The PDK used here is ASAP7 with modified .lib files: the timing, capacitance and power values were changed, while the .lef, .gds and wire RC files are unchanged. All results below are for the modified .lib, and differ from what the original PDK gives.

## src/rtl/cordic_sqrt_pkg.sv

```systemverilog
// Shared definitions for the CORDIC square-root front end (prenormalizer) and
// the downstream denormalizer.
package cordic_sqrt_pkg;

  typedef enum logic [1:0] {
    IDLE  = 2'd0,
    SHIFT = 2'd1,
    DONE  = 2'd2
  } sqrt_state_e;

  // Width needed to hold a pair-shift count of 0..dsize/2.
  function automatic int unsigned sqrt_shift_width(input int unsigned dsize);
    return $clog2(dsize / 2 + 1);
  endfunction

endpackage

```

## src/rtl/cordic_sqrt_prenorm.sv

```systemverilog
// Normalizes an unsigned fraction into [0.25,1) by left shifts in pairs, so the
// square root of the result only needs a plain right shift to denormalize.
module cordic_sqrt_prenorm
  import cordic_sqrt_pkg::*;
#(
  parameter int unsigned DSIZE = 16,
  parameter int unsigned SW    = sqrt_shift_width(DSIZE)
) (
  input  logic             clock,
  input  logic             rst_n,
  input  logic             in_valid,
  output logic             in_ready,
  input  logic [DSIZE-1:0] d,
  output logic             out_valid,
  input  logic             out_ready,
  output logic [DSIZE-1:0] dn,
  output logic [SW-1:0]    shift,
  output logic             zero
);

  generate
    if ((DSIZE < 4) || (DSIZE % 2 != 0)) begin : g_bad_dsize
      $error("cordic_sqrt_prenorm: DSIZE must be even and at least 4");
    end
  endgenerate

  sqrt_state_e      state_q, state_d;
  logic [DSIZE-1:0] work_q;
  logic [SW-1:0]    count_q;
  logic             lead_nz;
  logic             work_zero;
  logic             norm_done;

  assign lead_nz   = |work_q[DSIZE-1:DSIZE-2];
  assign work_zero = (work_q == '0);
  assign norm_done = lead_nz || work_zero;

  always_comb begin
    state_d = state_q;
    case (state_q)
      IDLE:    if (in_valid)  state_d = SHIFT;
      SHIFT:   if (norm_done) state_d = DONE;
      DONE:    if (out_ready) state_d = IDLE;
      default: state_d = IDLE;
    endcase
  end

  always_ff @(posedge clock or negedge rst_n) begin
    if (!rst_n) begin
      state_q <= IDLE;
      work_q  <= '0;
      count_q <= '0;
    end else begin
      state_q <= state_d;
      case (state_q)
        IDLE: begin
          if (in_valid) begin
            work_q  <= d;
            count_q <= '0;
          end
        end
        SHIFT: begin
          // A nonzero work value reaches the top pair within DSIZE/2-1 shifts,
          // so count cannot exceed that bound.
          if (!norm_done) begin
            work_q  <= {work_q[DSIZE-3:0], 2'b00};
            count_q <= count_q + SW'(1);
          end
        end
        default: ;
      endcase
    end
  end

  assign in_ready  = (state_q == IDLE);
  assign out_valid = (state_q == DONE);
  assign dn        = out_valid ? work_q  : '0;
  assign shift     = out_valid ? count_q : '0;
  assign zero      = out_valid && work_zero;

endmodule

```

## config.mk

```make
export PLATFORM = asap7
export DESIGN_NAME = cordic_sqrt_prenorm
export DESIGN_NICKNAME = d
export VERILOG_FILES = /design/src/rtl/cordic_sqrt_pkg.sv /design/src/rtl/cordic_sqrt_prenorm.sv
export SDC_FILE = /design/constraint.sdc
export NUM_CORES = 1
export LEC_CHECK = 0
export ABC_CLOCK_PERIOD_IN_PS = 250
export BC_NLDM_LIB_FILES = /design/modified/asap7sc7p5t_AO_RVT_FF_nldm_211120.lib /design/modified/asap7sc7p5t_INVBUF_RVT_FF_nldm_220122.lib /design/modified/asap7sc7p5t_OA_RVT_FF_nldm_211120.lib /design/modified/asap7sc7p5t_SIMPLE_RVT_FF_nldm_211120.lib /design/modified/asap7sc7p5t_SEQ_RVT_FF_nldm_220123.lib
export BUFFER_PORTS_ARGS = -buffer_cell BUFx2_ASAP7_75t_R
export CAP_MARGIN = 10
export CORE_UTILIZATION = 54
export CORNER = BC
export DETAILED_ROUTE_END_ITERATION = 7
export PLACE_DENSITY = 0.81
export SYNTH_ARGS = -nofsm -noshare
export SYNTH_HDL_FRONTEND = slang
export SYNTH_SLANG_ARGS = --single-unit
```

## constraint.sdc

```tcl
# times in ps, capacitances in fF
create_clock -name clock -period 250 [get_ports clock]
set_clock_uncertainty 10 [all_clocks]
set_input_delay 25 -clock clock [delete_from_list [all_inputs] [get_ports clock]]
set_output_delay 25 -clock clock [all_outputs]
set_load 2 [all_outputs]
```

## asap7_excerpts/config.mk

```make
# Some lines of asap7/config.mk
# The design's config.mk overrides what is set with ?=.
export DONT_USE_CELLS          = *x1p*_ASAP7* *xp*_ASAP7*
export DONT_USE_CELLS          += SDF* ICG*
export IO_PLACER_H             ?= M4
export IO_PLACER_V             ?= M5
export PLACE_DENSITY ?= 0.60
export MIN_ROUTING_LAYER       ?= M2
export MIN_CLK_ROUTING_LAYER   ?= M4
export MAX_ROUTING_LAYER       ?= M7
```

## asap7_excerpts/tech.lef

```lef
# Some lines of asap7/lef/asap7_tech_1x_201209.lef
LAYER M1
  TYPE ROUTING ;
  DIRECTION VERTICAL ;
  PITCH 0.036 ;
  WIDTH 0.018 ;
END M1
LAYER M2
  TYPE ROUTING ;
  DIRECTION HORIZONTAL ;
  WIDTH 0.018 ;
  PITCH 0.045 0.036 ;
END M2
LAYER M3
  TYPE ROUTING ;
  DIRECTION VERTICAL ;
  PITCH 0.036 ;
  WIDTH 0.018 ;
END M3
LAYER M4
  TYPE ROUTING ;
  DIRECTION HORIZONTAL ;
  PITCH 0.048 ;
  WIDTH 0.024 ;
END M4
LAYER M5
  TYPE ROUTING ;
  DIRECTION VERTICAL ;
  PITCH 0.048 ;
  WIDTH 0.024 ;
END M5
LAYER M6
  TYPE ROUTING ;
  DIRECTION HORIZONTAL ;
  PITCH 0.064 ;
  WIDTH 0.032 ;
END M6
LAYER M7
  TYPE ROUTING ;
  DIRECTION VERTICAL ;
  PITCH 0.064 ;
  WIDTH 0.032 ;
  TYPE ROUTING ;
  DIRECTION VERTICAL ;
END M7
# Some lines of asap7/lef/asap7sc7p5t_28_R_1x_220121a.lef
SITE asap7sc7p5t
  CLASS CORE ;
  SIZE 0.054 BY 0.270 ;
END asap7sc7p5t
```

## asap7_excerpts/setRC.tcl

```tcl
# Some lines of asap7/setRC.tcl
# Resistance in kohm and capacitance in fF, per um of wire. Final timing uses extracted values instead.
set_layer_rc -layer M2 -resistance 4.62311E-02 -capacitance 1.84542E-01
set_layer_rc -layer M3 -resistance 3.63251E-02 -capacitance 1.53955E-01
set_layer_rc -layer M4 -resistance 2.03083E-02 -capacitance 1.89434E-01
set_layer_rc -layer M5 -resistance 1.93005E-02 -capacitance 1.71593E-01
set_layer_rc -layer M6 -resistance 1.18619E-02 -capacitance 1.76146E-01
set_layer_rc -layer M7 -resistance 1.25311E-02 -capacitance 1.47030E-01
set_wire_rc -signal -resistance 3.23151E-02 -capacitance 1.73323E-01
set_wire_rc -clock -resistance 5.13971E-02 -capacitance 1.44549E-01
```

## asap7_excerpts/modified/cells.lib

```liberty
/* Modified .lib (not the original ASAP7 values) */
/* Excerpt of the modified library that the flow read. It holds, for a selection of cell families,
   the type with the most total area after synthesis of the first run. It also covers part of the
   worst setup path after synthesis of the first run. Some of that path's arcs have their delay
   table, with only the index points near the path's slews and loads. Where several tables fit an
   arc's edges, the slowest sets its delay; tables that set no delay on this path are left out.
   Further tables are examples, with their first few index points only. Units and nominal
   conditions, the same in each file, are given once. Other cells, attributes and tables are
   omitted. */
/* /design/modified/asap7sc7p5t_AO_RVT_FF_nldm_211120.lib (modified) */
library (asap7sc7p5t_AO_RVT_FF_nldm_211120) {
  delay_model : table_lookup;
  capacitive_load_unit (1,ff);
  leakage_power_unit : "1pW";
  time_unit : "1ps";
  voltage_unit : "1V";
  input_threshold_pct_fall : 50;
  input_threshold_pct_rise : 50;
  nom_voltage : 0.77;
  output_threshold_pct_fall : 50;
  output_threshold_pct_rise : 50;
  slew_lower_threshold_pct_fall : 10;
  slew_lower_threshold_pct_rise : 10;
  slew_upper_threshold_pct_fall : 90;
  slew_upper_threshold_pct_rise : 90;
  lu_table_template (delay_template_7x7_x1) {
    variable_1 : input_net_transition;
    variable_2 : total_output_net_capacitance;
  }
  cell (AO221x1_ASAP7_75t_R) {
    area : 0.1458;
    pin (Y) {
      direction : output;
      function : "(A1 * A2) + (B1 * B2) + (C)";
      timing () {
        related_pin : "A2";
        timing_sense : positive_unate;
        timing_type : combinational;
        when : "(A1 * !B1 * !B2 * !C)";
        cell_rise (delay_template_7x7_x1) {
          index_1 ("10, 20, 40");
          index_2 ("0.72, 1.44");
          values ( \
            "30.4199, 34.1873", \
            "33.2699, 37.0249", \
            "38.1358, 41.9563" \
          );
        }
      }
    }
    pin (A1) {
      direction : input;
      capacitance : 0.388055;
      rise_capacitance : 0.382491;
      fall_capacitance : 0.388055;
    }
    pin (A2) {
      direction : input;
      capacitance : 0.362757;
      rise_capacitance : 0.360652;
      fall_capacitance : 0.362757;
    }
    pin (B1) {
      direction : input;
      capacitance : 0.422122;
      rise_capacitance : 0.422112;
      fall_capacitance : 0.422122;
    }
    pin (B2) {
      direction : input;
      capacitance : 0.397814;
      rise_capacitance : 0.397814;
      fall_capacitance : 0.394058;
    }
    pin (C) {
      direction : input;
      capacitance : 0.395465;
      rise_capacitance : 0.389749;
      fall_capacitance : 0.395465;
    }
  }
  cell (AOI21x1_ASAP7_75t_R) {
    area : 0.11664;
    leakage_power () {
      value : 52.5152;
    }
    pin (Y) {
      direction : output;
      function : "(!A1 * !B) + (!A2 * !B)";
    }
    pin (A1) {
      direction : input;
      capacitance : 0.917445;
      rise_capacitance : 0.905227;
      fall_capacitance : 0.917445;
    }
    pin (A2) {
      direction : input;
      capacitance : 0.80643;
      rise_capacitance : 0.805742;
      fall_capacitance : 0.80643;
    }
    pin (B) {
      direction : input;
      capacitance : 0.918799;
      rise_capacitance : 0.918799;
      fall_capacitance : 0.916956;
    }
  }
}
/* /design/modified/asap7sc7p5t_INVBUF_RVT_FF_nldm_220122.lib (modified) */
library (asap7sc7p5t_INVBUF_RVT_FF_nldm_211120) {
  lu_table_template (delay_template_7x7_x1) {
    variable_1 : input_net_transition;
    variable_2 : total_output_net_capacitance;
  }
  cell (BUFx2_ASAP7_75t_R) {
    area : 0.0729;
    leakage_power () {
      value : 51.3174;
    }
    pin (Y) {
      direction : output;
      function : "A";
    }
    pin (A) {
      direction : input;
      capacitance : 0.478945;
      rise_capacitance : 0.478945;
      fall_capacitance : 0.478666;
    }
  }
  cell (BUFx3_ASAP7_75t_R) {
    area : 0.08748;
    pin (Y) {
      direction : output;
      function : "A";
      timing () {
        related_pin : "A";
        timing_sense : positive_unate;
        timing_type : combinational;
        cell_rise (delay_template_7x7_x1) {
          index_1 ("5, 10, 20");
          index_2 ("2.88, 5.76, 11.52, 23.04");
          values ( \
            "15.5267, 18.9171, 25.1353, 37.166", \
            "17.2898, 20.6673, 26.8767, 38.9089", \
            "20.4691, 23.8614, 30.0204, 42.0567" \
          );
        }
      }
    }
    pin (A) {
      direction : input;
      capacitance : 0.575616;
      rise_capacitance : 0.575494;
      fall_capacitance : 0.575616;
    }
  }
  cell (INVx1_ASAP7_75t_R) {
    area : 0.04374;
    leakage_power () {
      value : 28.3761;
    }
    pin (Y) {
      direction : output;
      function : "!A";
      timing () {
        related_pin : "A";
        timing_sense : negative_unate;
        timing_type : combinational;
        cell_rise (delay_template_7x7_x1) {
          index_1 ("5, 10, 20");
          index_2 ("0.72, 1.44, 2.88");
          values ( \
            "4.58177, 6.32393, 9.73535", \
            "5.88563, 7.80744, 11.2035", \
            "7.73084, 10.2836, 14.3061" \
          );
        }
      }
    }
    pin (A) {
      direction : input;
      capacitance : 0.74525;
      rise_capacitance : 0.745209;
      fall_capacitance : 0.74525;
    }
  }
}
/* /design/modified/asap7sc7p5t_OA_RVT_FF_nldm_211120.lib (modified) */
library (asap7sc7p5t_OA_RVT_FF_nldm_211120) {
  lu_table_template (delay_template_7x7_x1) {
    variable_1 : input_net_transition;
    variable_2 : total_output_net_capacitance;
  }
  power_lut_template (power_template_7x7_x1) {
    variable_1 : input_transition_time;
    variable_2 : total_output_net_capacitance;
  }
  cell (OA211x2_ASAP7_75t_R) {
    area : 0.11664;
    leakage_power () {
      value : 71.4155;
    }
    pin (Y) {
      direction : output;
      function : "(A1 * B * C) + (A2 * B * C)";
      internal_power () {
        related_pin : "C";
        when : "(!A1 * A2 * B)";
        rise_power (power_template_7x7_x1) {
          index_1 ("5, 10, 20");
          index_2 ("1.44, 2.88, 5.76");
          values ( \
            "0.416018, 0.426894, 0.443633", \
            "0.41216, 0.422668, 0.439551", \
            "0.407372, 0.416249, 0.421426" \
          );
        }
      }
    }
    pin (A1) {
      direction : input;
      capacitance : 0.595283;
      rise_capacitance : 0.590303;
      fall_capacitance : 0.595283;
    }
    pin (A2) {
      direction : input;
      capacitance : 0.627461;
      rise_capacitance : 0.627074;
      fall_capacitance : 0.627461;
    }
    pin (B) {
      direction : input;
      capacitance : 0.480719;
      rise_capacitance : 0.480719;
      fall_capacitance : 0.47332;
    }
    pin (C) {
      direction : input;
      capacitance : 0.491987;
      rise_capacitance : 0.491987;
      fall_capacitance : 0.483056;
    }
  }
  cell (OA21x2_ASAP7_75t_R) {
    area : 0.10206;
    pin (Y) {
      direction : output;
      function : "(A1 * B) + (A2 * B)";
      timing () {
        related_pin : "A1";
        timing_sense : positive_unate;
        timing_type : combinational;
        cell_rise (delay_template_7x7_x1) {
          index_1 ("10, 20");
          index_2 ("1.44, 2.88");
          values ( \
            "25.7094, 29.5145", \
            "29.9216, 33.6876" \
          );
        }
      }
    }
    pin (A1) {
      direction : input;
      capacitance : 0.680193;
      rise_capacitance : 0.671132;
      fall_capacitance : 0.680193;
    }
    pin (A2) {
      direction : input;
      capacitance : 0.713339;
      rise_capacitance : 0.713339;
      fall_capacitance : 0.713263;
    }
    pin (B) {
      direction : input;
      capacitance : 0.699953;
      rise_capacitance : 0.699953;
      fall_capacitance : 0.692177;
    }
  }
}
/* /design/modified/asap7sc7p5t_SIMPLE_RVT_FF_nldm_211120.lib (modified) */
library (asap7sc7p5t_SIMPLE_RVT_FF_nldm_250407) {
  lu_table_template (delay_template_7x7) {
    variable_1 : input_net_transition;
    variable_2 : total_output_net_capacitance;
  }
  power_lut_template (power_template_7x7) {
    variable_1 : input_transition_time;
    variable_2 : total_output_net_capacitance;
  }
  cell (AND3x1_ASAP7_75t_R) {
    area : 0.08748;
    cell_leakage_power : 53.5203;
    leakage_power () {
      value : 53.5203;
    }
    pin (Y) {
      direction : output;
      function : "(A * B * C)";
      timing () {
        related_pin : "A";
        timing_sense : positive_unate;
        timing_type : combinational;
        cell_rise (delay_template_7x7) {
          index_1 ("5, 10, 20");
          index_2 ("0.72, 1.44");
          values ( \
            "12.6672, 14.7259", \
            "13.677, 15.7243", \
            "15.6788, 17.7368" \
          );
        }
      }
      internal_power () {
        related_pin : "C";
        rise_power (power_template_7x7) {
          index_1 ("5, 10");
          index_2 ("0.72, 1.44");
          values ( \
            "0.575779, 0.591415", \
            "0.558801, 0.574268" \
          );
        }
      }
    }
    pin (A) {
      direction : input;
      capacitance : 0.54879;
      rise_capacitance : 0.548034;
      fall_capacitance : 0.54879;
    }
    pin (B) {
      direction : input;
      capacitance : 0.514455;
      rise_capacitance : 0.514455;
      fall_capacitance : 0.505072;
    }
    pin (C) {
      direction : input;
      capacitance : 0.54215;
      rise_capacitance : 0.54215;
      fall_capacitance : 0.532122;
    }
  }
  cell (NAND2x1_ASAP7_75t_R) {
    area : 0.08748;
    cell_leakage_power : 73.0228;
    leakage_power () {
      value : 73.0228;
    }
    pin (Y) {
      direction : output;
      function : "(!A) + (!B)";
      timing () {
        related_pin : "A";
        timing_sense : negative_unate;
        timing_type : combinational;
        cell_rise (delay_template_7x7) {
          index_1 ("20, 40");
          index_2 ("0.72, 1.44");
          values ( \
            "13.032, 15.5724", \
            "17.4821, 20.747" \
          );
        }
      }
    }
    pin (A) {
      direction : input;
      capacitance : 0.884764;
      rise_capacitance : 0.884764;
      fall_capacitance : 0.857154;
    }
    pin (B) {
      direction : input;
      capacitance : 0.886051;
      rise_capacitance : 0.884731;
      fall_capacitance : 0.886051;
    }
  }
  cell (NOR2x1_ASAP7_75t_R) {
    area : 0.08748;
    cell_leakage_power : 50.4602;
    leakage_power () {
      value : 50.4602;
    }
    pin (Y) {
      direction : output;
      function : "(!A * !B)";
      timing () {
        related_pin : "A";
        timing_sense : negative_unate;
        timing_type : combinational;
        cell_rise (delay_template_7x7) {
          index_1 ("5, 10, 20");
          index_2 ("0.72, 1.44");
          values ( \
            "5.76612, 7.3715", \
            "6.80184, 8.45846", \
            "8.13618, 10.1113" \
          );
        }
      }
    }
    pin (A) {
      direction : input;
      capacitance : 1.1657;
      rise_capacitance : 1.12644;
      fall_capacitance : 1.1657;
    }
    pin (B) {
      direction : input;
      capacitance : 1.18148;
      rise_capacitance : 1.18148;
      fall_capacitance : 1.17939;
    }
  }
  cell (OR3x1_ASAP7_75t_R) {
    area : 0.08748;
    cell_leakage_power : 96.1048;
    leakage_power () {
      value : 96.1048;
    }
    pin (Y) {
      direction : output;
      function : "(A) + (B) + (C)";
      timing () {
        related_pin : "C";
        timing_sense : positive_unate;
        timing_type : combinational;
        cell_rise (delay_template_7x7) {
          index_1 ("20, 40");
          index_2 ("0.72, 1.44");
          values ( \
            "11.4967, 13.1635", \
            "13.8844, 15.5432" \
          );
        }
      }
    }
    pin (A) {
      direction : input;
      capacitance : 0.522956;
      rise_capacitance : 0.522956;
      fall_capacitance : 0.521974;
    }
    pin (B) {
      direction : input;
      capacitance : 0.49055;
      rise_capacitance : 0.481168;
      fall_capacitance : 0.49055;
    }
    pin (C) {
      direction : input;
      capacitance : 0.517014;
      rise_capacitance : 0.50653;
      fall_capacitance : 0.517014;
    }
  }
  cell (TIEHIx1_ASAP7_75t_R) {
    area : 0.04374;
    cell_leakage_power : 0.908088;
    leakage_power () {
      value : 0.908088;
    }
    pin (H) {
      direction : output;
      function : "1";
    }
  }
}
/* /design/modified/asap7sc7p5t_SEQ_RVT_FF_nldm_220123.lib (modified) */
library (asap7sc7p5t_SEQ_RVT_FF_nldm_220123) {
  lu_table_template (delay_template_7x7) {
    variable_1 : input_net_transition;
    variable_2 : total_output_net_capacitance;
  }
  power_lut_template (passive_power_template_7x1) {
    variable_1 : input_transition_time;
  }
  cell (DFFASRHQNx1_ASAP7_75t_R) {
    area : 0.37908;
    leakage_power () {
      value : 133.47;
    }
    pin (QN) {
      direction : output;
      function : "IQN";
      timing () {
        related_pin : "CLK";
        timing_sense : non_unate;
        timing_type : rising_edge;
        cell_fall (delay_template_7x7) {
          index_1 ("5, 10");
          index_2 ("1.44, 2.88, 5.76");
          values ( \
            "50.9553, 58.9133, 71.0513", \
            "52.8922, 60.8511, 72.9854" \
          );
        }
      }
    }
    pin (CLK) {
      direction : input;
      capacitance : 0.573593;
      rise_capacitance : 0.573593;
      fall_capacitance : 0.573372;
      internal_power () {
        when : "(!D * !RESETN * !SETN * !QN)";
        rise_power (passive_power_template_7x1) {
          index_1 ("5, 10, 20");
          values ( \
            "0.498405, 0.491193, 0.484208" \
          );
        }
      }
    }
    pin (D) {
      direction : input;
      capacitance : 0.710709;
      rise_capacitance : 0.710709;
      fall_capacitance : 0.707383;
    }
    pin (RESETN) {
      direction : input;
      capacitance : 0.915316;
      rise_capacitance : 0.915316;
      fall_capacitance : 0.912345;
    }
    pin (SETN) {
      direction : input;
      capacitance : 1.32748;
      rise_capacitance : 1.32481;
      fall_capacitance : 1.32748;
    }
    ff (IQN,IQNN) {
      clear : "!SETN";
      clocked_on : "CLK";
      next_state : "!D";
      preset : "!RESETN";
    }
  }
}
```

# results with the modified .lib
# Yosys cells after proc, flatten, opt, wreduce, memory -nomap -nowiden
# Cells that the tools add are included.
# totals
reg_bits,22
input_bits,20
out_inout_bits,23
elab_cells,30
# op_classes
add_sub_neg,1
n_eq_ne,6
muxes,12
n_reduce_logical,8
# op_table
cell,count
16-bit 2-to-1 mux,3
16-bit one-hot mux with 2 select lines,1
16-bit zero test,1
4-bit 2-to-1 mux,3
4-bit one-hot mux with 2 select lines,1
2-bit 2-to-1 mux,3
2-bit != test (second input constant),3
2-bit one-hot mux with 3 select lines,1
3-bit AND reduction,2
4-bit by 1-bit adder with 4-bit output (second input constant),1
2-bit by 1-bit == test with 1-bit output (second input constant),1
2-bit == test (second input constant),1
2-bit zero test,1
2-bit by 1-bit != test with 1-bit output (second input constant),1
2-bit nonzero test,1
2-bit OR reduction,1
1-bit logical AND,1
1-bit logical OR,1

# Logic depth before layout (Yosys ltp)
# Gate-level depths: netlist of the first run.
# logic_depth
ltp_word,4
mapped_depth,7
depth_no_buf,5

# Least setup slack after synthesis of the first run
# No wires, ideal clock.
# synth_timing
path_kind,reg2reg
start,register work_q[14]
end,register count_q[3]
setup_time_ps,18.5
t_arrival_ps,186.2
t_required_ps,221.5
path_slack_ps,35.3
path_stages_with_launch,7
n_path_buf,2
synth_period_minus_slack_ps,214.7
path_cell_list,DFFASRHQNx1 > NAND2x1 > OR3x1 > BUFx3 > OA21x2 > AO221x1 > BUFx2
# synth_via
elab_chain_len,4
word_cells_on_any_way,5
classes_between,1 x eq/ne; 4 x reduce/logical
# synth_rtl
item,line_no,text
from (decl),cordic_sqrt_prenorm.sv:28,logic [DSIZE-1:0] work_q;
from (signal assigned),cordic_sqrt_prenorm.sv:66,"work_q <= {work_q[DSIZE-3:0], 2'b00};"
16-bit zero test or 2-bit OR reduction (tied branches),"cordic_sqrt_prenorm.sv:35, cordic_sqrt_prenorm.sv:34",
1-bit logical OR *,cordic_sqrt_prenorm.sv:36,assign norm_done = lead_nz || work_zero;
2-bit != test (no source line) *,--,
3-bit AND reduction (no source line) *,--,
to (signal assigned),cordic_sqrt_prenorm.sv:67,count_q <= count_q + SW'(1);
to (decl),cordic_sqrt_prenorm.sv:29,logic [SW-1:0] count_q;
# Every way passes the cells marked *; elsewhere a longest branch is shown, timed or not.
# A chain may end at the register's enable or synchronous reset.

# Final worst setup path of the first run
# layout_timing
start,register state_q[1]
end,output dn[3]
# layout_via
elab_chain_len,2
# layout_rtl
item,line_no,text
from (decl),cordic_sqrt_prenorm.sv:27,"sqrt_state_e state_q, state_d;"
from (signal assigned),cordic_sqrt_prenorm.sv:54,state_q <= state_d;
2-bit == test,cordic_sqrt_prenorm.sv:76,assign out_valid = (state_q == DONE);
16-bit 2-to-1 mux,cordic_sqrt_prenorm.sv:77,assign dn = out_valid ? work_q : '0;
to (decl),cordic_sqrt_prenorm.sv:16,"output logic [DSIZE-1:0] dn,"
# Every way passes these cells.

# Use of the excerpt's cells after synthesis of the first run
# synth_cell_usage
cell_type,count,area_um2
DFFASRHQNx1,22,8.340
OA211x2,16,1.866
AND3x1,20,1.750
NOR2x1,19,1.662
AOI21x1,14,1.633
INVx1,20,0.875
BUFx2,7,0.510
BUFx3,3,0.262
NAND2x1,3,0.262
OR3x1,3,0.262
AO221x1,1,0.146
OA21x2,1,0.102
TIEHIx1,1,0.044
other types (17),42,4.389
total,172,22.103

# Cell delays on the worst setup path before layout of the first run
# No wires, ideal clock.
# synth_launch
path_kind,reg2reg
launch_clock_arrival_ps,0.0
# synth_path_arcs
cell_type,pins,edges,in_slew_ps,fanout,load_fF,arc_delay_ps,t_out_ps
DFFASRHQNx1,CLK to QN,rise to fall,0.0,4,3.01,57.5,57.5
NAND2x1,A to Y,fall to rise,34.6,3,1.44,19.3,76.9
OR3x1,C to Y,rise to rise,21.3,1,0.58,11.3,88.2
BUFx3,A to Y,rise to rise,5.1,9,5.77,19.0,107.1
OA21x2,A1 to Y,rise to rise,17.1,2,2.50,31.5,138.6
AO221x1,A2 to Y,rise to rise,17.7,1,0.48,31.4,170.0
BUFx2,A to Y,rise to rise,12.4,1,0.71,16.2,186.2
# synth_capture
t_arrival_ps,186.2
t_required_ps,221.5
path_slack_ps,35.3

# results with the modified .lib
==> results of run 1 <==
sequential cells by signal, indices dropped and copies added (netlist names):
name and cells:
state_q 2, work_q 16, count_q 4
cell usage after synthesis, drive strengths merged:
library cell,number
AO221,1
OR4,1
OAI21,1
OR2,1
AOI21,14
AO32,2
AND2,2
AND3,20
OR3,3
AND4,7
DFFASRHQN,22
TIEHI,1
OA211,16
OA21,1
OAI22,1
OR5,1
INV,23
NOR2,19
BUF,15
AND5,1
NAND2,4
AO21,16
worst min-delay path: stages:
cell	delay, ps
BUFx2	12
BUFx2	14
INVx1	4
AO21x1	18
AOI21x1	10
final timing paths:
kind                              end  slack (ps)  depth (start not counted)
setup reg to reg            work_q[2]          16                          6
min in group asynchronous  work_q[13]          10                          4
max in group asynchronous  count_q[2]         189                          4
setup / recovery                dn[3]          14                          5
hold / removal             work_q[10]           8                          5
hold reg to reg            count_q[0]          51                          1
layout make-up:
cell class,count,share of cell area [%]
clock buffer,4,2.209
inverter,23,3.584
multi-input combinational,111,37.56
sequential,22,28.08
tap,46,4.516
tie,22,3.240
timing repair buffer,81,20.81
power groups by stage:
stage          clock [uW]  sequential [uW]  combinational [uW]
2_1_floorplan           0              366                 457
3_3_place_gp            0              373                 570
3_5_place_dp            0              374                 574
4_1_cts               169              360                 610
5_1_grt               173              365                 636
6_report              168              362                 615
routing by layer:
metal / global-route usage (%) / wire, um / share of wire [%] / up-vias
M7: 0 / 0 / 0 / -
M5: 2.647 / 22 / 4.1 / 0
M3: 21.20 / 279 / 52 / 161
M6: 0 / 0 / 0 / 0
M4: 2.401 / 62 / 12 / 33
M1: - / - / - / 756
M2: 21.77 / 169 / 32 / 1072
stage by stage:
stage | area (um2) | std cells | hold WS [ps] | util [%] | power [uW]
after floorplan | 23.02 | 193 | -6.298 | - | 822.6
after global placement | 27.06 | 279 | 25.57 | 68.97 | 943.0
after detailed placement | 27.06 | 279 | 25.63 | 68.97 | 948.0
after CTS | 29.50 | 307 | 0.2514 | 75.18 | 1139
after global routing | 29.70 | 309 | 7.730 | 75.70 | 1174
final | 29.70 | 309 | 7.662 | 75.70 | 1145
cell families after synthesis:
group | after synthesis | synth area share [%]
simple gates | 59 | 24.67
compound gates | 52 | 25.53
buf+inv | 38 | 11.87
flops | 22 | 37.73
other cells | 1 | 0.1979
timing repair:
action	in CTS	in global routing
hold buffers	22	2
resized for setup	0	1
endpoints found under the hold margin	39	2
setup buffers	2	0
setup endpoints to repair	14	13
==> run summary, run 1 <==
status: finished, final reports clean
syn_area_per_cell: 0.1285 um2
multi-input logic area: 11.15 um2
share of cells above drive strength 1: 41.83%
CP max stage cell: DFFASRHQNx1
port bufs: 42
Leakage: 0.01102 uW
FP Rows: 23
reg2reg start: state_q[0]
largest net degree at the start of global routing: 23
synth warn: 1
pre-CTS WS: 26.56 ps
crit-path max FO: 8
Sink Count: 22
core area: 39.23 um2
worst slew pin tran: 96.98 ps
Cell Chain, Critical Path: INVx2 -> NAND2x2 -> BUFx3 -> NOR2x1 -> BUFx2
WP data required: 215 ps
vias in the first global route: 1883
Net Sw Power: 345.4 uW
most frequent cells in the layout: 69 x BUFx2, 22 x DFFASRHQNx1, 22 x TIEHIx1
Final Hold Fails: 0
max-cap violations: 0
crit-path leading delay family: flip-flops
Int Power: 799.4 uW
crit path launch: state_q[1]
Worst VDD drop: 14.77 mV
Fill cells: 219
Routed Antenna Nets: 0
drt pass-1 iters: 2
overall die width: 8.397 um
Fin Setup TNS: 0 ps
gp weighted congestion: 0.5269
worst path arrival time: 201 ps
mapped cell area: 22.10 um2
Starting Density: 56.33%
cells after synthesis: 172
GRT Util Overall: 9.877%
Ant. Diodes: 0
min cycle time layout: 236.0 ps
Final nets: 284
Peak Freq: 4237 MHz
CTS H-tree depth: 1
Via Count: 2022
Chip Height: 8.397 um
share of the synthesized area in the top cell type: 37.73%
Root Buffer: BUFx2
Period Utilization, post-route: 94.40%
final max-slew violation count: 0
Synth cell types: 30
commonest non-fill, non-tap cell in the layout: BUFx2
Crit Path Class: reg -> out
full die area: 70.51 um2
logic gate share of total power: 53.7%
GR Overflow Total: 0
sequential area share after synthesis: 37.73%
unrepaired setup endpoints after global routing: no
CTS Buf Count: 3
Flop pwr share: 31.6%
dpl hpwl: 376.6 um
Routed WL: 534 um
number of remaining DRC errors: 0
CTS tree: built
I/O pins: 43
FF+latch area: 8.340 um2
first-pass GRT wire length: 877 um
Slew HR: 69.69%
wire per inst: 1.728 um
Final setup violation count: 0
CP Capture Type: primary output
Critical Path Source Type: flop
switching part of the total power: 30.17%
clk buf depth: 2
Power Dens Cells: 38540 nW/um2
worst skew pair latency: 44 ps
max incr delay on CP: 65 ps
Clock Power Share: 14.7%
post-route setup slack: 14.00 ps
post-DR vias/cell: 6.544
CP Buf/Inv Count: 3
flops & latches, synth: 22
Initial DRC Count: 58
Worst Hold Class: in -> reg
synth top area cells: DFFASRHQNx1 38%, OA211x2 8.4%, AND3x1 7.9%, NOR2x1 7.5%, AOI21x1 7.4%
Area Growth Syn to Fin: 34.37%
Clk pin slew, worst setup/hold paths: 39 ps
cell taking the most area after synthesis: DFFASRHQNx1
Hold Startpoint: d[10]
Note: power is estimated with default switching activity, not from simulation.
==> run 2: changes to the inputs <==
Settings changed: CORE_UTILIZATION 54 to 30, PLACE_DENSITY 0.81 to unset, TNS_END_PERCENT set to 5.
# results with the modified .lib
==> run 2 against run 1 <==
Against the previous run: wire length up 3.6%; count of clock-buffer cells in the layout down 1; combinational power down 3%; hold slack worse by 6.2 ps; clock power down 57%; final cell count up 3.2%; global-route usage down 3.7 points; power down 9.8%; sequential share of layout area up 0.35 points; via count down 5.2%; non-clock buffer count down 5; first-iteration DRC count down 14%; highest routed layer unchanged.
==> run summary, run 2 (same netlist as run 1, synthesis figures left out) <==
status: finished, final reports clean
Int Power: 693.5 uW
Via Count: 1917
hold endpoint: work_q[0]
Crit Path Class: reg -> out
unrepaired setup endpoints after global routing: no
register with the most flip-flops: work_q
Clock Power Share: 7.0%
number of remaining DRC errors: 0
reg2reg start: work_q[14]
Root Buffer: BUFx2
clk buf depth: 2
Leakage: 0.01055 uW
Starting Density: 30.95%
wire per inst: 1.734 um
Ant. Diodes: 0
WHS: 1.473 ps
Routed WL: 553 um
GR Overflow Total: 0
Post-DP Area: 27.44 um2
largest net degree at the start of global routing: 23
port bufs: 42
Flop pwr share: 35.0%
Slew HR: 69.23%
final max-slew violation count: 0
worst path arrival time: 205 ps
worst hold stages: 3
Post-Layout Cell Count: 319
drt pass-1 iters: 3
crit-path max FO: 11
Period Utilization, post-route: 95.83%
most frequent cells in the layout: 66 x BUFx2, 22 x DFFASRHQNx1, 22 x TIEHIx1
dpl hpwl: 406.1 um
Sink Count: 22
gp weighted congestion: 0.5250
CTS H-tree depth: 1
Power Dens Cells: 35180 nW/um2
WP data required: 215 ps
FF-to-FF End: count_q[0]
GRT Util Overall: 6.176%
Clk pin slew, worst setup/hold paths: 35 ps
worst slew pin tran: 98.47 ps
worst skew pair latency: 42 ps
switching part of the total power: 32.80%
final instance area: 29.34 um2
Worst VDD drop: 5.145 mV
R2R Setup Slk: 22 ps
Area Growth Syn to Fin: 32.72%
logic gate share of total power: 58.0%
Chip Height: 10.58 um
Routed Antenna Nets: 0
share of cells above drive strength 1: 40.08%
CTS tree: built
core area: 71.41 um2
Fin Setup TNS: 0 ps
Initial DRC Count: 50
first-pass GRT wire length: 872 um
I/O pins: 43
Critical Path Source Type: flop
Worst Hold Class: in -> reg
commonest non-fill, non-tap cell in the layout: BUFx2
Final setup violation count: 0
full die area: 112.0 um2
FP Rows: 31
Net Sw Power: 338.5 uW
largest registers: work_q (16), count_q (4), state_q (2)
CTS Buf Count: 3
vias in the first global route: 1834
min cycle time layout: 239.6 ps
max-cap violations: 0
Peak Freq: 4174 MHz
overall die width: 10.58 um
CP Capture Type: primary output
post-DR vias/cell: 6.009
max reg flops: 16
Final Hold Fails: 0
FF-to-FF path depth: 5
Hold Startpoint: d[0]
Placed Instances: 294
Final nets: 279
==> run 2: cell count changes in the layout (fill, tap and decap cells not counted) <==
cell	previous run	this run
BUFx3	14	11
BUFx24	1	0
NAND2x1	2	3
BUFx6f	1	2
NAND2x2	2	1
BUFx2	69	66
==> run 2: power by group through the flow <==
| stage | Combinational (uW) | Sequential, uW | Clock (uW) |
|---|---|---|---|
| after CTS | 596 | 361 | 73.7 |
| after detailed placement | 575 | 371 | 0 |
| final | 598 | 361 | 72.7 |
| after floorplan | 457 | 366 | 0 |
| after global routing | 619 | 366 | 77.0 |
| after global placement | 573 | 371 | 0 |
==> run 2: timing repair <==
action	in CTS	in global routing
hold endpoints to repair	39	0
gates resized for setup	0	2
setup endpoints to repair	16	10
hold buffers	21	0
setup buffers	1	0
==> run 2: worst max path at each step <==
| stage | depth (start not counted) | end | start | slack (ps) |
|---|---|---|---|---|
| global placement | 5 | count_q[0] | work_q[14] | 33 |
| detailed placement | 5 | count_q[0] | work_q[14] | 30 |
| floorplan | 6 | count_q[3] | work_q[14] | 35 |
| CTS | 5 | dn[3] | state_q[1] | 2 |
| finish | 5 | dn[3] | state_q[1] | 10 |
| global route | 5 | dn[3] | state_q[1] | 0.7 |
==> run 2: worst max-delay path, stage by stage, from the launching register on <==
cell and delay, ps:
DFFASRHQNx1 69, INVx2 16, NAND2x1 20, BUFx6f 26, NOR2x1 8, BUFx2 20
==> run 2: layout make-up <==
type | count | area [um2]
Timing Repair Buffer | 76 | 5.847
Inverter | 23 | 1.064
Multi-Input combinational cell | 111 | 11.10
Sequential cell | 22 | 8.340
Tap cell | 62 | 1.808
Tie cell | 22 | 0.9623
Fill cell | 415 | 42.08
Clock buffer | 3 | 0.2187
==> run 2: stage by stage <==
step | total power (uW) | setup slack [ps] | utilization (%)
2_1_floorplan | 822.6 | 35.31 | -
3_3_place_gp | 944.2 | 32.61 | 38.42
3_5_place_dp | 946.2 | 29.86 | 38.42
4_1_cts | 1031 | 2.086 | 41.00
5_1_grt | 1062 | 0.6592 | 41.08
6_report | 1032 | 10.43 | 41.08
==> run 2: layer usage <==
metal	up-vias	wire, um	GRT usage [%]
M7	-	0	0
M6	0	0	0
M5	0	18	1.900
M4	24	45	1.862
M3	104	269	12.17
M2	1044	219	14.07
M1	745	-	-
==> run 3: changes to the inputs <==
Settings changed: ABC_AREA set to 1, CORE_UTILIZATION 30 to 33.
# results with the modified .lib
==> run 3 against run 2 <==
Against the previous run: the run now ends with hold timing unresolved; power up 52%; worst setup slack gained 0.71 ps; combinational power is 72% higher; global-route usage decreased by 0.49 points; fmax grew 0.30%; register-to-register slack got worse by 8 ps; hold slack lost 1.7 ps; sequential cell count stayed put; sequential share of layout area fell by 4.4 points; die area grew 13%; critical path type unchanged.
==> run summary, run 3 <==
status: finished with violations
failing checks: hold timing
cell taking the most area after synthesis: DFFASRHQNx1
largest registers: work_q (16), count_q (4), state_q (2)
Starting Density: 33.42%
clk buf depth: 2
number of remaining DRC errors: 0
Final Hold Fails: 1
CP max stage cell: DFFASRHQNx1
GR Overflow Total: 0
syn_area_per_cell: 0.1324 um2
Sink Count: 22
R2R Setup Slk: 14 ps
Via Count: 2014
post-route setup slack: 11.14 ps
Initial DRC Count: 32
Peak Freq: 4187 MHz
crit-path leading delay family: flip-flops
Synth cell types: 20
final max-slew violation count: 0
FF+latch area: 8.340 um2
I/O pins: 43
Fill cells: 454
GRT Util Overall: 5.688%
port bufs: 42
Final setup violation count: 0
sequential area share after synthesis: 29.44%
Worst VDD drop: 8.095 mV
FP Rows: 34
register with the most flip-flops: work_q
commonest non-fill, non-tap cell in the layout: BUFx2
Worst Hold Class: in -> async
top-count cell post-synth: NOR2x2
CTS Buf Count: 3
Slew HR: 70.12%
Routed WL: 570 um
Final nets: 306
dpl hpwl: 425.9 um
WP data required: 215 ps
main flop type after synthesis: DFFASRHQNx1
Chip Height: 11.27 um
synth top area cells: DFFASRHQNx1 29%, NOR2x2 21%, AND3x1 12%, NOR3x1 11%, NAND2x1 4.9%
Leakage: 0.01613 uW
worst path arrival time: 204 ps
vias in the first global route: 1979
Root Buffer: BUFx2
CP Capture Type: primary output
synth warn: 1
FF-to-FF End: work_q[11]
WHS: -0.1962 ps
min cycle time layout: 238.9 ps
max incr delay on CP: 75 ps
pre-CTS WS: 25.50 ps
FF-to-FF path depth: 9
Placed Instances: 338
wire per inst: 1.615 um
WP depth: 4
Crit Path Class: reg -> out
worst slew pin tran: 95.62 ps
overall die width: 11.27 um
share of cells above drive strength 1: 40.00%
Area Growth Syn to Fin: 22.49%
worst skew pair latency: 43 ps
flops & latches, synth: 22
max-cap violations: 0
gp weighted congestion: 0.5338
max reg flops: 16
most frequent cells in the layout: 54 x BUFx2, 41 x NOR2x2, 39 x AND3x1
multi-input logic area: 16.87 um2
Clk pin slew, worst setup/hold paths: 37 ps
Cell Chain, Critical Path: BUFx3 -> NAND2x1 -> INVx1 -> BUFx2
Power Dens Cells: 45200 nW/um2
first-pass GRT wire length: 926 um
Routed Antenna Nets: 0
drt pass-1 iters: 2
post-DR vias/cell: 5.705
full die area: 126.9 um2
cells after synthesis: 214
ys async rst share: 100.0%
unrepaired setup endpoints after global routing: no
Final Util: 40.94%
mapped cell area: 28.33 um2
CTS tree: built
Period Utilization, post-route: 95.54%
crit-path max FO: 17
CTS H-tree depth: 1
Critical Path Source Type: flop
Commonest cells post-synth: 41 x NOR2x2, 39 x AND3x1, 24 x INVx1
Fin Setup TNS: 0 ps
Ant. Diodes: 0
share of the synthesized area in the top cell type: 29.44%
core area: 84.77 um2
CP Buf/Inv Count: 3
reg2reg start: state_q[1]
Post-Layout Cell Count: 353
largest net degree at the start of global routing: 25
run 3: report_power, final:
part           switching (uW)  total [uW]  internal [uW]
registers                56.0         412            356
clock network            46.5         122           76.0
logic                     516        1030            518
run 3: worst max-delay path by stage:
stage,from,endpoint,slack [ps]
4_1_cts,state_q[0],zero,0.8
6_report,state_q[1],in_ready,11
3_3_place_gp,state_q[0],work_q[14],27
3_5_place_dp,state_q[0],work_q[11],25
5_1_grt,state_q[1],work_q[4],2
2_1_floorplan,state_q[1],work_q[14],52
run 3: final cells by class:
| class | instances | area share [%] |
|---|---|---|
| Tie cell | 22 | 2.773 |
| Timing Repair Buffer | 61 | 13.74 |
| Sequential cell | 22 | 24.03 |
| Clock buffer | 4 | 1.303 |
| Inverter | 27 | 3.655 |
| Multi-Input combinational cell | 148 | 48.61 |
| Tap cell | 68 | 5.714 |
| Timing Repair inverter | 1 | 0.1681 |
run 3: cells by family (layout without fill, tap and decap cells):
logic type / Yosys count / in the layout / share of synthesized area [%]
AOI/OAI and AO/OA: 15 / 15 / 4.838
buffers and inverters: 43 / 93 / 10.86
DFF: 22 / 22 / 29.44
other: 1 / 22 / 0.1544
and+or+nand+nor: 133 / 133 / 54.71
run 3: tightest hold or removal path, cell delays in order:
cell   delay [ps]
BUFx2          11
BUFx2          13
BUFx2          45
run 3: per-stage QoR:
step	power, uW	hold slack, ps	cell area (um2)
2_1_floorplan	1316	-6.298	29.25
3_3_place_gp	1429	29.51	33.39
3_5_place_dp	1433	29.73	33.39
4_1_cts	1553	1.327	34.41
5_1_grt	1618	0.3394	34.70
6_report	1569	-0.1962	34.70
run 3: metal layers:
layer	global-route usage [%]	share of wire (%)	vias up	wire, um
M7	0	0	-	0
M3	11.49	51	97	288
M2	12.59	38	1093	219
M1	-	-	794	-
M4	1.195	5.8	30	33
M6	0	0	0	0
M5	2.446	5.1	0	29
run 3: timing repair:
action                     CTS  global route
setup buffers                0             2
cloned                       0             1
hold endpoints to repair    26             0
hold buffers                 9             0
setup endpoints to repair    1            10
gates resized for setup      0             1
